## config.mk

```make
export PLATFORM = asap7
export DESIGN_NAME = ws2811_frame_streamer
export DESIGN_NICKNAME = d
export VERILOG_FILES = /design/src/rtl/ws2811_frame_streamer.sv
export SDC_FILE = /design/constraint.sdc
export NUM_CORES = 1
export LEC_CHECK = 0
export CAP_MARGIN = 20
export CORE_ASPECT_RATIO = 0.5
export CORE_MARGIN = 2
export CORE_UTILIZATION = 45
export CORNER = TC
export DETAILED_ROUTE_END_ITERATION = 12
export DONT_BUFFER_PORTS = 1
export SYNTH_ARGS = -nofsm -noshare
export SYNTH_HDL_FRONTEND = slang
export SYNTH_SLANG_ARGS = --single-unit
```

## constraint.sdc

```tcl
# times in ps, capacitances in fF
create_clock -name clk -period 390 [get_ports clk]
set_clock_uncertainty 15 [all_clocks]
set_input_delay 19.5 -clock clk [delete_from_list [all_inputs] [get_ports clk]]
set_output_delay 19.5 -clock clk [all_outputs]
set_load 5 [all_outputs]
```

## src/rtl/ws2811_frame_streamer.sv

```systemverilog
// Pixel RAM to WS2811 bit-stream sequencer: fetch, serialise MSB-first, latch gap.
// Define WS2811_GRB_ORDER_EN to emit G,R,B from R,G,B-ordered RAM.
module ws2811_frame_streamer #(
  parameter int NUM_LEDS   = 50,
  parameter int ADDR_W     = 12,
  parameter int GAP_CYCLES = 2600
) (
  input  logic              clk,
  input  logic              rst,
  input  logic              start,
  input  logic [ADDR_W-1:0] frame_base,
  output logic [ADDR_W-1:0] ram_addr,
  input  logic [7:0]        ram_data,
  output logic              bit_out,
  output logic              bit_valid,
  input  logic              bit_ready,
  output logic              busy,
  output logic              frame_done
);

  localparam logic [1:0] S_IDLE  = 2'd0;
  localparam logic [1:0] S_PRIME = 2'd1;
  localparam logic [1:0] S_SHIFT = 2'd2;
  localparam logic [1:0] S_GAP   = 2'd3;

  localparam int CW = 13;
  localparam logic [CW-1:0] NB = CW'(3 * NUM_LEDS);
  localparam int GW = (GAP_CYCLES > 1) ? $clog2(GAP_CYCLES) : 1;
  localparam logic [GW-1:0] GAP_LAST = GW'(GAP_CYCLES - 1);

  function automatic logic [1:0] byte_off(input logic [1:0] sub);
`ifdef WS2811_GRB_ORDER_EN
    byte_off = (sub == 2'd0) ? 2'd1 : (sub == 2'd1) ? 2'd0 : sub;
`else
    byte_off = sub;
`endif
  endfunction

  logic [1:0]        state;
  logic [7:0]        shift;
  logic [7:0]        hold;
  logic              shift_full;
  logic              hold_full;
  logic [2:0]        bit_cnt;
  logic [CW-1:0]     byte_cnt;
  logic [CW-1:0]     f_cnt;
  logic [ADDR_W-1:0] f_pix;
  logic [1:0]        f_sub;
  logic              rd_s1;
  logic              rd_s2;
  logic [GW-1:0]     gap_cnt;

  logic              xfer;
  logic              last_bit;
  logic              need;
  logic              issue;
  logic [ADDR_W-1:0] fetch_base;
  logic [1:0]        fetch_sub;

  assign bit_valid  = (state == S_SHIFT) && shift_full;
  assign bit_out    = bit_valid & shift[7];
  assign frame_done = (state == S_GAP) && (gap_cnt == GAP_LAST);
  assign busy       = (state != S_IDLE) && !frame_done;
  assign xfer       = bit_valid && bit_ready;
  assign last_bit   = xfer && (bit_cnt == 3'd7);
  assign need       = !shift_full || last_bit;

  always_comb begin
    issue = 1'b0;
    unique case (1'b1)
      state == S_IDLE:  issue = start;
      state == S_PRIME: issue = rd_s2;
      state == S_SHIFT: issue = last_bit && (f_cnt != NB);
      default:          issue = 1'b0;
    endcase
    fetch_base = (state == S_IDLE) ? frame_base : f_pix;
    fetch_sub  = (state == S_IDLE) ? 2'd0 : f_sub;
  end

  // Fetch side: one read per consumed byte keeps at most one byte queued.
  always_ff @(posedge clk) begin
    if (rst) begin
      ram_addr <= '0;
      f_pix    <= '0;
      f_sub    <= '0;
      f_cnt    <= '0;
      rd_s1    <= 1'b0;
      rd_s2    <= 1'b0;
    end else begin
      rd_s1 <= issue;
      rd_s2 <= rd_s1;
      if (issue) begin
        ram_addr <= fetch_base + ADDR_W'(byte_off(fetch_sub));
        f_cnt    <= (state == S_IDLE) ? CW'(1) : f_cnt + CW'(1);
        if (fetch_sub == 2'd2) begin
          f_sub <= 2'd0;
          f_pix <= fetch_base + ADDR_W'(3);
        end else begin
          f_sub <= fetch_sub + 2'd1;
          f_pix <= fetch_base;
        end
      end
    end
  end

  always_ff @(posedge clk) begin
    if (rst) begin
      state      <= S_IDLE;
      shift      <= '0;
      hold       <= '0;
      shift_full <= 1'b0;
      hold_full  <= 1'b0;
      bit_cnt    <= '0;
      byte_cnt   <= '0;
      gap_cnt    <= '0;
    end else begin
      unique case (1'b1)
        state == S_IDLE: begin
          if (start) state <= S_PRIME;
        end
        state == S_PRIME: begin
          if (rd_s2) begin
            shift      <= ram_data;
            shift_full <= 1'b1;
            hold_full  <= 1'b0;
            bit_cnt    <= '0;
            byte_cnt   <= '0;
            state      <= S_SHIFT;
          end
        end
        state == S_SHIFT: begin
          if (xfer) begin
            shift   <= {shift[6:0], 1'b0};
            bit_cnt <= bit_cnt + 3'd1;
          end
          if (last_bit) byte_cnt <= byte_cnt + CW'(1);
          if (last_bit && (byte_cnt == NB - CW'(1))) begin
            shift_full <= 1'b0;
            hold_full  <= 1'b0;
            gap_cnt    <= '0;
            state      <= S_GAP;
          end else if (need) begin
            // Holding byte goes straight in; otherwise take RAM data as it lands.
            if (hold_full) begin
              shift      <= hold;
              shift_full <= 1'b1;
              hold_full  <= rd_s2;
              if (rd_s2) hold <= ram_data;
            end else if (rd_s2) begin
              shift      <= ram_data;
              shift_full <= 1'b1;
            end else begin
              shift_full <= 1'b0;
            end
          end else if (rd_s2) begin
            hold      <= ram_data;
            hold_full <= 1'b1;
          end
        end
        default: begin
          gap_cnt <= gap_cnt + GW'(1);
          if (gap_cnt == GAP_LAST) state <= S_IDLE;
        end
      endcase
    end
  end

endmodule

```

; ---- Yosys cells after proc, flatten, opt, wreduce, memory -nomap -nowiden
; Index checks and enable logic that the tools add are counted.
[word_totals]
register_bits = 89
input_bits = 24
out_inout_bits = 16
elab_cells = 103
[classes]
n_addsub = 7
eq_ne = 16
muxes = 40
bitwise_logic = 3
reduce_logical = 23
[op_table]
columns = op, n
row1 = $mux W8, 9
row2 = $mux W13, 3
row3 = $mux W12, 3
row4 = $add A13 B1 Y13 const B, 2
row5 = $pmux W13 S2, 1
row6 = $pmux W12 S2, 1
row7 = $pmux W8 S2, 1
row8 = $reduce_and A3 Y1, 5
row9 = $eq A13 B8 Y1 const B, 1
row10 = $ne A13 B8 Y1 const B, 1
row11 = $add A12 B1 Y12 const B, 1
row12 = $add A12 B2 Y12, 1
row13 = $add A12 B2 Y12 const B, 1
row14 = $eq A12 B12 Y1 const B, 1
row15 = $mux W2, 6
row16 = $ne A2 B2 Y1 const B, 5
row17 = $mux W1, 9
row18 = $logic_and A1 B1 Y1, 7
row19 = $eq A2 B2 Y1 const B, 3
row20 = $mux W3, 2
row21 = $pmux W2 S3, 1
row22 = $pmux W3 S2, 1
row23 = $ne A4 B3 Y1 const B, 1
row24 = $pmux W1 S2, 2
row25 = 17 further kinds, 21

; ---- Longest topological paths before layout
[logic_depth]
depth_word = 9
depth_mapped = 10
depth_no_buf = 8

; ---- Worst setup path after synthesis
; No wires, ideal clock.
[synth_path]
kind = reg-to-reg
from = register state[0]
to = register ram_addr[11]
setup_ps = 21.3
arrival_time_ps = 352.7
required_time_ps = 353.7
slack_ps = 1.0
stages_incl_launch_ff = 11
n_path_buf = 3
cell_sequence = DFFHQNx1 > BUFx3 > NAND2x1 > BUFx2 > AO21x1 > FAx1 > BUFx2 > AND3x1 > AND4x1 > XOR2x2 > OAI21x1
[synth_between]
elab_chain_cells = 6
elab_cells_between_ends = 11
classes_between = add/sub: 1 / eq/ne: 2 / mux: 3 / reduce/logical: 5
[synth_lines]
columns = element, line_no
row1 = "start, declared", 39  ; logic [1:0] state;
row2 = "start signal, assigned", 108  ; state <= S_IDLE;
row3 = "start signal, assigned", 119  ; if (start) state <= S_PRIME;
row4 = "start signal, assigned", 128  ; state <= S_SHIFT;
row5 = "parallel branches: the longest is 6 deep, another holds $add A12 B2 Y12", --
row6 = "end signal, assigned", 93  ; ram_addr <= fetch_base + ADDR_W'(byte_off(fetch_sub));
row7 = "end, declared", 12  ; output logic [ADDR_W-1:0] ram_addr,
; Parallel ways; which one is timed is not known.
; A chain may end at the register's enable or synchronous reset.

; ---- Worst setup path in the final report
[layout_path]
from = register state[1]
to = register hold[1]
[layout_between]
elab_chain_cells = 7
elab_cells_between_ends = 10
classes_between = eq/ne: 2 / mux: 1 / bitwise: 1 / reduce/logical: 6
[layout_lines]
columns = element, line_no
row1 = $eq A2 B2 Y1 (*), "60, 131"
row2 = $logic_and A1 B1 Y1, 60  ; assign bit_valid = (state == S_SHIFT) && shift_full;
row3 = $logic_and A1 B1 Y1, 64  ; assign xfer = bit_valid && bit_ready;
row4 = $logic_and A1 B1 Y1, 65  ; assign last_bit = xfer && (bit_cnt == 3'd7);
row5 = $logic_or A1 B1 Y1 / $logic_and A1 B1 Y1 (equally long branches), "66, 137"
row6 = $ne A2 B2 Y1 (no line) / $not A1 Y1 (equally long branches), --
row7 = $reduce_and A3 Y1 (no line), --
row8 = "end signal, assigned", 148  ; if (rd_s2) hold <= ram_data;
row9 = "end signal, assigned", 156  ; hold <= ram_data;
row10 = "end, declared", 41  ; logic [7:0] hold;
; Every way passes the cells marked *; elsewhere a longest branch is shown, timed or not.

==> results.sh <==
export IMPL_critPathRequiredTime_ps=429
export IMPL_antenna_left=0
export IMPL_grt_use_total_pct=6.68
export IMPL_cts_max_level=3
export IMPL_critPathLaunchType="flip-flop"
export IMPL_power_density_mw_per_mm2=6620
export IMPL_setup_viol=0
export IMPL_arrival_ps=416
export IMPL_synth_cells=654
export IMPL_io_buffer_count=0
export IMPL_whs_ps=3.46
export IMPL_cp_end_kind="flip-flop"
export IMPL_vias=5941
export IMPL_drv_cap=0
export IMPL_grt_use_m2_pct=16.3
export IMPL_crit_fanout=27
export IMPL_synthArstFlopShare_pct=0
export IMPL_drtIter0Drc=117
export IMPL_grt_max_degree=40
export IMPL_cts_tree="built"
export IMPL_fin_util_pct=50.0
export IMPL_yosysUniqueCellTypes=36
export IMPL_yosysSeqAreaShare_pct=32.7
export IMPL_syn_area_per_cell_um2=0.121
export IMPL_ys_flop_type="DFFHQNx1"
export IMPL_layout_setup_ws_ps=12.8
export IMPL_gr_total_overflow=0
export IMPL_grt_busiest_layer="M2"
export IMPL_antennaDiodeCount=0
export IMPL_use_m3_pct=12.7
export IMPL_numCtsBuffers=9
export IMPL_cts_root_buf="BUFx4"
export IMPL_synth_area_um2=79.3
export IMPL_die_y_um=13.4
export IMPL_ys_ff_latch=89
export IMPL_final_hold_viol_count=0
export IMPL_p_total_mw=0.568
export IMPL_num_nets_final=719
export IMPL_gp_congestion=0.572
export IMPL_die_w_um=22.8
export IMPL_tns_ps=0
export IMPL_std_cell_rows=34
export IMPL_postCtsSetupBuffers=0
export IMPL_fill_cells=903
export IMPL_synthesis_nets=679
export IMPL_wl_per_cell_um=2.17
export IMPL_slew_violations=0
export IMPL_vdd_ir_drop_max_mv=1.76
export IMPL_yosys_warnings=1
export IMPL_remaining_drc_errors=0
export IMPL_io_pins=40
export IMPL_worst_pin_slew_ps=229
export IMPL_drive_gt1_share_pct=32.8
export IMPL_start_util_pct=46.2
export IMPL_maxSlewHeadroom_pct=28.4
export IMPL_outcome="finished clean"
export IMPL_leakagePower_nw=80.2
export IMPL_core_area_um2=172
export IMPL_fmax_mhz=2650
export IMPL_pre_cts_ws_ps=22.4
export IMPL_cts_sinks=89
export IMPL_path_class="flip-flop to flip-flop"
export IMPL_period_minus_slack_ps=377
export IMPL_clk_pin_slew_ps=30
export IMPL_viasPerCell=7.75
export IMPL_cts_buffer_depth=2
export IMPL_min_period_over_period_pct=96.7
export IMPL_grt_pass1_vias=5346
export IMPL_area_growth_syn_to_layout_pct=8.14
export IMPL_regToRegSetupSlack_ps=13
export IMPL_dpl_hpwl_um=1180
export IMPL_m4_usage_pct=2.09
export IMPL_insertion_delay_ps=68
export IMPL_drt_total_wl_um=1660
export IMPL_rsz0062_at_grt="false"
export IMPL_grt_pass1_wl_um=2670
export IMPL_hold_class="input port to flip-flop"
export IMPL_drt_first_pass_iters=3
export IMPL_dieArea_um2=305
==> metrics by stage <==
stage,instance area (um^2),instances
floorplan,79.3,654
global placement,80.1,702
detailed placement,80.1,702
CTS,85.7,767
global route,85.8,767
finish,85.8,767
==> kinds of logic after synthesis <==
group / Yosys count / share of synthesized area [%]
AO/OA/AOI/OAI: 219 / 31.0
AND/OR/NAND/NOR: 218 / 25.2
buffers and inverters: 114 / 8.24
flip-flops: 89 / 32.7
XOR/XNOR: 13 / 2.63
adder cells (fa/ha/maj): 1 / 0.257
==> cell type report <==
class	instances	area (um^2)	area share (%)
Tap cell	68	1.98	2.31
Sequential cell	89	26.0	30.3
Clock inverter	5	0.773	0.901
Multi-Input combinational cell	451	46.9	54.7
Timing Repair Buffer	73	5.85	6.82
Clock buffer	11	1.20	1.39
Inverter	70	3.08	3.59
==> cell usage after synthesis, types with 18 or more instances <==
cell	instances	area share, %
AND2x2	27	3.0
AND3x1	30	3.3
AND4x1	19	2.4
AO21x1	65	7.2
AOI21x1	37	5.4
BUFx2	35	3.2
DFFHQNx1	89	33
INVx1	69	3.8
NAND2x1	31	3.4
NOR2x1	18	2.0
OA211x2	32	4.7
OA21x2	27	3.5
OAI21x1	26	3.8
OR2x2	26	2.9
OR3x1	39	4.3
==> critical path: stages (launching register included) <==
cell	delay, ps
DFFHQNx1	64
BUFx6f	36
INVx2	14
AND4x1	37
BUFx3	34
AND2x2	32
AO21x1	39
BUFx3	32
OR3x1	17
BUFx2	17
OA211x2	25
==> metal layers <==
layer  routed length, um  part of all wire [%]  up-vias
M5                    47                   2.8        0
M1                     -                     -     2380
M6                     0                     0        0
M2                   730                    44     3268
M4                   118                   7.1       38
M7                     0                     0        -
M3                   767                    46      255
==> power by group <==
part	switching [mW]	leakage, nW	internal, mW
registers	0.00672	19.6	0.281
clock network	0.106	2.18	0.0641
logic	0.0630	58.4	0.0465
total	0.176	80.2	0.392
==> flip-flops by register name (all words and copies together), names as in the netlist, 2 cells and up <==
name	cells
f_cnt	13
byte_cnt	13
shift	8
f_sub	2
state	2
bit_cnt	3
hold	8
f_pix	12
ram_addr	12
gap_cnt	12
==> what timing repair did <==
action / in CTS / in global routing
resized for setup: 1 / 1
hold buffers: 49 / 0
endpoints found under the hold margin: 74 / 0
setup endpoints to repair: 1 / 1
==> placed cells by master (no fill, tap or decap), types with 7 or more instances in the layout <==
| cell | count |
|---|---|
| AND2x2 | 26 |
| AND3x1 | 30 |
| AND4x1 | 19 |
| AO21x1 | 65 |
| AO22x1 | 7 |
| AOI21x1 | 37 |
| BUFx2 | 50 |
| BUFx3 | 21 |
| BUFx4 | 9 |
| DFFHQNx1 | 89 |
| INVx1 | 69 |
| NAND2x1 | 31 |
| NOR2x1 | 17 |
| OA211x2 | 32 |
| OA21x2 | 27 |
| OAI21x1 | 26 |
| OR2x2 | 26 |
| OR3x1 | 39 |
| OR4x1 | 16 |
| XOR2x2 | 7 |
==> path summary, 6_finish.rpt <==
check                                      startpoint                     to  cells past startpoint
worst max-delay path            state[1]$_SDFFE_PP0P_   hold[1]$_SDFFE_PP0P_                     10
worst min-delay path                    frame_base[1]  f_pix[1]$_SDFFE_PP0P_                      5
worst max register to register  state[1]$_SDFFE_PP0P_   hold[1]$_SDFFE_PP0P_                     10
worst min register to register       rd_s1$_SDFF_PP0_       rd_s2$_SDFF_PP0_                      1
(Power assumes the default switching activity.)
